`config.mk`:
```
export PLATFORM = asap7
export DESIGN_NAME = uncached_loader
export DESIGN_NICKNAME = d
export VERILOG_FILES = /design/src/rtl/axi_pkg.sv /design/src/rtl/load_extend.sv /design/src/rtl/uncached_loader.sv
export SDC_FILE = /design/constraint.sdc
export NUM_CORES = 1
export LEC_CHECK = 0
export BUFFER_PORTS_ARGS = -buffer_cell BUFx3_ASAP7_75t_R
export CAP_MARGIN = 20
export CORE_MARGIN = 1
export CORE_UTILIZATION = 48
export CORNER = TC
export DETAILED_ROUTE_END_ITERATION = 10
export PLACE_DENSITY = 0.83
export SLEW_MARGIN = 40
export SYNTH_ARGS = -nofsm -noshare
export SYNTH_HDL_FRONTEND = slang
export SYNTH_HIERARCHICAL = 1
export SYNTH_MINIMUM_KEEP_SIZE = 0
export SYNTH_SLANG_ARGS = --single-unit
```
`constraint.sdc`:
```
# times in ps, capacitances in fF
create_clock -name clk -period 296 [get_ports clk]
set_input_delay 59.2 -clock clk [delete_from_list [all_inputs] [get_ports clk]]
set_output_delay 59.2 -clock clk [all_outputs]
set_load 3 [all_outputs]
```
`src/rtl/axi_pkg.sv`:
```
// Shared AXI3 encodings and client IDs for the CPU-side AXI initiators.
package axi_pkg;

   localparam logic [1:0] BURST_FIXED = 2'b00;
   localparam logic [1:0] BURST_INCR  = 2'b01;
   localparam logic [1:0] BURST_WRAP  = 2'b10;

   localparam logic [2:0] SIZE_1B = 3'b000;
   localparam logic [2:0] SIZE_2B = 3'b001;
   localparam logic [2:0] SIZE_4B = 3'b010;

   localparam logic [1:0] LOCK_NORMAL    = 2'b00;
   localparam logic [1:0] LOCK_EXCLUSIVE = 2'b01;
   localparam logic [1:0] LOCK_LOCKED    = 2'b10;

   localparam logic [3:0] ID_STORE = 4'b0010;
   localparam logic [3:0] ID_LOAD  = 4'b0011;

   typedef enum logic [1:0] {
      LD_BYTE = 2'd0,
      LD_HALF = 2'd1,
      LD_WORD = 2'd2,
      LD_RSVD = 2'd3
   } load_size_e;

endpackage

```
`src/rtl/load_extend.sv`:
```
// Lane select and sign/zero extension of a 32-bit read word for CPU loads.
module load_extend
   import axi_pkg::*;
(
   input  logic [31:0] rdata,
   input  logic [1:0]  addr,
   input  logic [1:0]  size,
   input  logic        is_signed,
   output logic [31:0] out
);

   logic [7:0]  byte_lane;
   logic [15:0] half_lane;

   always_comb begin
      byte_lane = rdata[7:0];
      case (addr)
         2'd0: byte_lane = rdata[7:0];
         2'd1: byte_lane = rdata[15:8];
         2'd2: byte_lane = rdata[23:16];
         2'd3: byte_lane = rdata[31:24];
         default: byte_lane = rdata[7:0];
      endcase
   end

   assign half_lane = addr[1] ? rdata[31:16] : rdata[15:0];

   // The reserved size code falls through to a full word.
   always_comb begin
      out = rdata;
      case (load_size_e'(size))
         LD_BYTE: out = {{24{is_signed & byte_lane[7]}}, byte_lane};
         LD_HALF: out = {{16{is_signed & half_lane[15]}}, half_lane};
         default: out = rdata;
      endcase
   end

endmodule

```
`src/rtl/uncached_loader.sv`:
```
// Single-beat AXI3 read initiator for uncached CPU loads in the MEM stage.
//
//   state     | meaning
//   IDLE      | no access; samples need_read
//   WAIT_GRNT | req high, waiting for the shared-port grant
//   ADDR      | arvalid high until arready
//   DATA      | rready high until the load-ID last beat arrives
//   DONE      | result in cpu_rdata, stall released, req dropped next edge
module uncached_loader
   import axi_pkg::*;
(
   input  logic        clk,
   input  logic        rst_n,
   output logic        req,
   input  logic        grnt,
   output logic [3:0]  arid,
   output logic [31:0] araddr,
   output logic [3:0]  arlen,
   output logic [2:0]  arsize,
   output logic [1:0]  arburst,
   output logic [1:0]  arlock,
   output logic [3:0]  arcache,
   output logic [2:0]  arprot,
   output logic        arvalid,
   input  logic        arready,
   input  logic [3:0]  rid,
   input  logic [31:0] rdata,
   input  logic [1:0]  rresp,
   input  logic        rlast,
   input  logic        rvalid,
   output logic        rready,
   input  logic        cpu_uncached,
   input  logic        cpu_re,
   input  logic [31:0] cpu_addr,
   input  logic [1:0]  cpu_size,
   input  logic        cpu_signed,
   output logic [31:0] cpu_rdata,
   output logic        cpu_stall,
   output logic        cpu_pc_stall
);

   typedef enum logic [2:0] {
      S_IDLE      = 3'd0,
      S_WAIT_GRNT = 3'd1,
      S_ADDR      = 3'd2,
      S_DATA      = 3'd3,
      S_DONE      = 3'd4
   } state_e;

   state_e      state;
   logic        need_read;
   logic        beat_ok;
   logic [31:0] load_data;
   logic        unused_rresp;

   // Error responses complete the access like OKAY, so rresp has no consumer.
   assign unused_rresp = ^rresp;

   assign need_read = cpu_uncached & cpu_re;
   assign beat_ok   = rvalid & rlast & (rid == ID_LOAD);

   assign arid    = ID_LOAD;
   assign araddr  = cpu_addr;
   assign arlen   = 4'b0000;
   assign arsize  = {1'b0, cpu_size};
   assign arburst = BURST_INCR;
   assign arlock  = LOCK_NORMAL;
   assign arcache = 4'b0000;
   assign arprot  = 3'b000;

   assign cpu_stall    = ~(((state == S_IDLE) & ~need_read) | (state == S_DONE));
   assign cpu_pc_stall = cpu_stall;

   load_extend u_extend (
      .rdata     (rdata),
      .addr      (cpu_addr[1:0]),
      .size      (cpu_size),
      .is_signed (cpu_signed),
      .out       (load_data)
   );

   always_ff @(posedge clk) begin
      if (!rst_n) begin
         state     <= S_IDLE;
         req       <= 1'b0;
         arvalid   <= 1'b0;
         rready    <= 1'b0;
         cpu_rdata <= 32'h0;
      end else begin
         case (state)
            S_IDLE: begin
               arvalid <= 1'b0;
               rready  <= 1'b0;
               if (need_read) begin
                  state <= S_WAIT_GRNT;
                  req   <= 1'b1;
               end else begin
                  req <= 1'b0;
               end
            end
            S_WAIT_GRNT: begin
               if (grnt) begin
                  state   <= S_ADDR;
                  arvalid <= 1'b1;
               end
            end
            S_ADDR: begin
               if (arready) begin
                  state   <= S_DATA;
                  arvalid <= 1'b0;
                  rready  <= 1'b1;
               end
            end
            S_DATA: begin
               if (beat_ok) begin
                  state     <= S_DONE;
                  cpu_rdata <= load_data;
                  rready    <= 1'b0;
               end
            end
            S_DONE: begin
               state <= S_IDLE;
               req   <= 1'b0;
            end
            default: begin
               state     <= S_IDLE;
               req       <= 1'b0;
               arvalid   <= 1'b0;
               rready    <= 1'b0;
               cpu_rdata <= 32'h0;
            end
         endcase
      end
   end

endmodule

```
# ---- Yosys cells after proc, flatten, opt, wreduce, memory -nomap -nowiden
# Cells that the tools add are included.
dict set report totals {
  reg_bits 38
  output_inout_bits 91
}
dict set report classes {
  n_mux 18
  eq_ne 13
  n_bitwise 12
  n_reduce_logical 11
}
# cell n
set op_table {}
lappend op_table {{32-bit one-hot mux with 2 select lines} 2}
lappend op_table {{32-bit 2-to-1 mux} 1}
lappend op_table {{8-bit one-hot mux with 4 select lines} 1}
lappend op_table {{16-bit 2-to-1 mux} 1}
lappend op_table {{3-bit 2-to-1 mux} 4}
lappend op_table {{3-bit one-hot mux with 4 select lines} 1}
lappend op_table {{2-bit inequality test, second input constant} 4}
lappend op_table {{1-bit AND} 6}
lappend op_table {{3-bit by 2-bit equality test with 1-bit output, second input constant} 2}
lappend op_table {{1-bit one-hot mux with 3 select lines} 2}
lappend op_table {{3-bit AND reduction} 2}
lappend op_table {{1-bit 2-to-1 mux} 5}
lappend op_table {{1-bit NOT} 5}
lappend op_table {{2-bit by 1-bit equality test with 1-bit output, second input constant} 2}
lappend op_table {{2-bit equality test, second input constant} 2}
lappend op_table {{4-bit by 2-bit equality test with 1-bit output, second input constant} 1}
lappend op_table {{2-bit logical NOT} 2}
lappend op_table {{4-bit AND reduction} 1}
lappend op_table {{2-bit OR reduction} 2}
lappend op_table {{4-bit OR reduction} 1}
lappend op_table {{3-bit by 1-bit equality test with 1-bit output, second input constant} 1}
lappend op_table {{3-bit equality test, second input constant} 1}
lappend op_table {{3-bit logical NOT} 1}
lappend op_table {{3-bit OR reduction} 1}
lappend op_table {{other kinds (3)} 3}

# ---- Depth between registers and ports, before layout
dict set report depth {
  depth_word 6
  mapped_depth 8
  depth_no_buf 6
}

# ---- By module
# Netlist, hierarchy kept.
# mod instances area_per_inst_um2 cells_per_inst
set by_module_without_submodules {}
lappend by_module_without_submodules {uncached_loader 1 31.216 282}
lappend by_module_without_submodules {load_extend 1 10.818 91}

# ---- Worst setup path after synthesis
# Ideal clock, no wire load.
dict set report synth_timing {
  path_type {input -> register}
  from {input cpu_size[1]}
  to {register cpu_rdata[20]}
  setup_time_ps 18.0
  path_buffers 2
  path_slack_ps 23.2
  arrival_ps 254.9
  cell_stages 8
  required_ps 278.0
  cell_sequence {BUFx3 INVx1 AND2x2 AND3x1 BUFx2 AO221x2 AND3x1 OA21x2}
}
dict set report synth_between {
  elab_chain_len 4
  elab_cells_between_ends 5
}
# item line
set synth_lines {}
lappend synth_lines {{start: declaration} uncached_loader.sv:35} ;# input logic [1:0] cpu_size,
lappend synth_lines {{2-bit by 1-bit equality test with 1-bit output / 2-bit logical NOT (equally long branches)} load_extend.sv:31} ;# case (load_size_e'(size))
lappend synth_lines {{32-bit one-hot mux with 2 select lines (*)} load_extend.sv:31}
lappend synth_lines {{net load_data[20]} uncached_loader.sv:53} ;# logic [31:0] load_data;
lappend synth_lines {{32-bit 2-to-1 mux (*)} uncached_loader.sv:115} ;# if (beat_ok) begin
lappend synth_lines {{32-bit one-hot mux with 2 select lines (*)} uncached_loader.sv:90} ;# case (state)
lappend synth_lines {{end signal: assignment} uncached_loader.sv:117} ;# cpu_rdata <= load_data;
lappend synth_lines {{end: declaration} uncached_loader.sv:37} ;# output logic [31:0] cpu_rdata,
# The timed path passes the listed nets; every way through them passes the cells marked *. The select of a mux whose other input is x is not followed.
# A chain may end at the register's enable or synchronous reset.

# ---- Final worst setup path
dict set report layout_timing {
  from {register state[0]}
  to {output cpu_pc_stall}
}
dict set report layout_between {
  elab_chain_len 4
  elab_cells_between_ends 5
}
# item line
set layout_lines {}
lappend layout_lines {{start: declaration} uncached_loader.sv:50} ;# state_e state;
lappend layout_lines {{start signal: assignment} uncached_loader.sv:84} ;# state <= S_IDLE;
lappend layout_lines {{start signal: assignment} uncached_loader.sv:95} ;# state <= S_WAIT_GRNT;
lappend layout_lines {{start signal: assignment} uncached_loader.sv:103} ;# state <= S_ADDR;
lappend layout_lines {{3-bit logical NOT} uncached_loader.sv:71} ;# assign cpu_stall = ~(((state == S_IDLE) & ~need_read) | (state == S_DONE));
lappend layout_lines {{1-bit AND} uncached_loader.sv:71}
lappend layout_lines {{1-bit bitwise OR (*)} uncached_loader.sv:71}
lappend layout_lines {{1-bit NOT (*)} uncached_loader.sv:71}
lappend layout_lines {{end: declaration} uncached_loader.sv:39} ;# output logic cpu_pc_stall
# Every way passes the cells marked *; elsewhere a longest branch is shown, timed or not.

==> impl_metrics.json <==
{
  "vias": 3220,
  "skew_ps": 5.11,
  "clk_pin_slew_ps": 39,
  "fin_ws_ps": 11.0,
  "finalCriticalPeriod_ps": 285,
  "synthToLayoutAreaGrowth_pct": 13.3,
  "grt_max_degree": 38,
  "worstMarginPinSlew_ps": 108,
  "num_antenna_cells": 0,
  "combPwrFrac_pct": 29.2,
  "pre_cts_slack_ps": 1.08,
  "cts_tree": "done",
  "finalNetCount": 497,
  "dp_hpwl_um": 687,
  "gp_congestion": 0.528,
  "rsz0062_at_grt": "false",
  "p_switching_uw": 106,
  "final_util_pct": 55.8,
  "syn_area_um2": 42.0,
  "io_pins": 172,
  "fill_cells": 514,
  "cp.arrival_ps": 226,
  "drtPass1Iterations": 5,
  "drt-initial-drc-count": 115,
  "crit_path_end_kind": "primary output",
  "ys_seq_area_share_pct": 26.4,
  "cap_violations": 0,
  "fp.coreArea_um2": 85.3,
  "m2_length_um": 293,
  "clock_latency_ps": 54,
  "die_h_um": 11.4,
  "p_leak_nw": 46.5,
  "hold_viol_final": 0,
  "dieArea_um2": 129,
  "synthDistinctLibCells": 32,
  "drc": 0,
  "synth_ff_type": "DFFHQNx1",
  "peakVddDrop_mv": 2.09,
  "dp_cells": 476,
  "h-tree-depth": 2,
  "grt_pass1_wl_um": 1390,
  "p_sw_share_pct": 31.9,
  "setup_viol": 0,
  "wl_per_cell_um": 1.80,
  "async_flop_share_pct": 0,
  "grt_pass1_vias": 3031,
  "crit_type": "reg2out",
  "grt_use_total_pct": 8.31,
  "status": "finished clean",
  "finalPower_uw": 333,
  "start_util_pct": 49.3,
  "intPower_uw": 227,
  "die_w_um": 11.4,
  "avgSynthCellArea_um2": 0.113,
  "timing.slew.headroom_pct": 66.3,
  "drv_slew": 0,
  "regArea_um2": 11.1,
  "p_clk_share_pct": 23.4,
  "drive_gt1_share_pct": 47.5,
  "seqPwrFrac_pct": 47.4,
  "cts_sinks": 38,
  "clock_path_buffers": 2,
  "hp-class": "in2reg",
  "cts-buffers-inserted": 5,
  "start_kind": "register",
  "ant_nets": 0,
  "wl_m4_um": 136,
  "wl_m3_um": 385,
  "critical_path.max_fanout": 8,
  "multi_input_area_um2": 22.1,
  "wirelength_um": 871,
  "period_share_pct": 96.3,
  "tns_ps": 0,
  "postCtsHoldBufs": 0,
  "layout.cells.non_filler": 485,
  "synth_seq_cells": 38,
  "timing.fmax_mhz": 3510,
  "power_density_nw_per_um2": 7000,
  "synth.yosys.warnings": 33,
  "netlist_instances": 373,
  "rows": 34,
  "grt_overflow_total": 0,
  "clockRootBuffer": "BUFx2",
  "required_ps": 237,
  "port_buffers": 89,
  "vias_per_cell": 6.64
}
[timing repair]
item / CTS / global route
endpoints found under the hold margin: 0 / 0
resized for setup: 0 / 1
setup endpoints to repair: 2 / 2
pin swaps: 0 / 0
setup buffers: 1 / 0
[synth_stat cells (all sizes together), types with 6 or more instances]
master | instances | area share [%]
AO222 | 8 | 3.3
AO22 | 8 | 2.5
BUF | 84 | 16
OA21 | 33 | 8.0
AND3 | 36 | 7.5
NOR2 | 36 | 7.5
AO21 | 15 | 3.1
INV | 43 | 4.5
OA22 | 14 | 4.9
DFFHQN | 38 | 26
AO221 | 16 | 5.8
NAND2 | 6 | 1.2
AND2 | 14 | 3.1
[per-layer routing]
metal  vias up  global-route usage, %  share of wire (%)
M4         106                   4.50                 16
M2        1548                   17.7                 34
M5          10                   3.25                6.3
M1        1291                      -                  -
M3         265                   15.3                 44
M7           -                      0                  0
M6           0                  0.307               0.11
[worst max-delay path, cell delays in order (launching register included)]
cell and delay (ps):
DFFHQNx2 87, NAND2x1 34, AO21x1 26, BUFx3 23
[final timing paths]
path                     start      endpoint  slack, ps  cells past startpoint
setup / recovery      state[0]  cpu_pc_stall         11                      3
hold / removal         arready        rready         34                      3
setup reg to reg      state[2]  cpu_rdata[7]         28                      5
hold reg to reg   cpu_rdata[3]  cpu_rdata[3]         75                      2
[final cells by class]
class	instances	share of cell area, %
multi-input cells	206	46.3
well taps	68	4.16
tie cells	20	1.84
clock buffers	5	0.765
clock inverters	3	0.521
flip-flops and latches	38	23.3
inverters	43	3.98
repair buffers	102	19.1
[stage by stage]
step	cell area, um2	hold WS (ps)
final	47.6	34.4
after global routing	47.6	32.0
after detailed placement	46.9	76.7
after CTS	47.6	32.0
after global placement	46.9	76.7
after floorplan	42.8	73.7
[registers in the layout, summed over array words and instances (netlist names)]
signal and count:
arvalid 1, cpu_rdata 32, req 1, rready 1, state 3
[kinds of logic (layout without fill, tap and decap cells)]
kind of cell	Yosys count	after routing	synth area share, %
flops	38	38	26.4
buf+inv	127	153	21.0
other cells	2	20	0.208
simple gates	102	102	21.5
compound gates	104	104	30.9
[cells in the final DEF (no fill, tap or decap), types with 2 or more instances in the layout]
cell type	Yosys	routed
AO22x1	7	7
TIEHIx1	1	3
NOR2x1	36	36
AND4x1	4	4
INVx1	42	42
OR3x1	3	3
AO221x1	9	9
BUFx3	5	99
OA21x2	33	33
AO221x2	7	7
AND2x2	13	13
OA211x2	3	3
AOI21x1	3	3
DFFHQNx1	38	37
TIELOx1	1	17
AND3x1	35	35
INVx3	0	2
AO21x1	15	15
OA22x2	14	14
NAND2x1	6	6
AO222x2	8	8
BUFx2	68	5
OR2x2	3	3
BUFx6f	8	3
[power by group through the flow]
stage	Combinational (mW)	Sequential [mW]	Clock [mW]
6_report	0.0974	0.158	0.0779
2_1_floorplan	0.0911	0.163	0
3_3_place_gp	0.0944	0.165	0
4_1_cts	0.0970	0.158	0.0789
5_1_grt	0.102	0.158	0.0834
3_5_place_dp	0.0954	0.165	0
No activity file was read; power rests on OpenSTA's default activity.
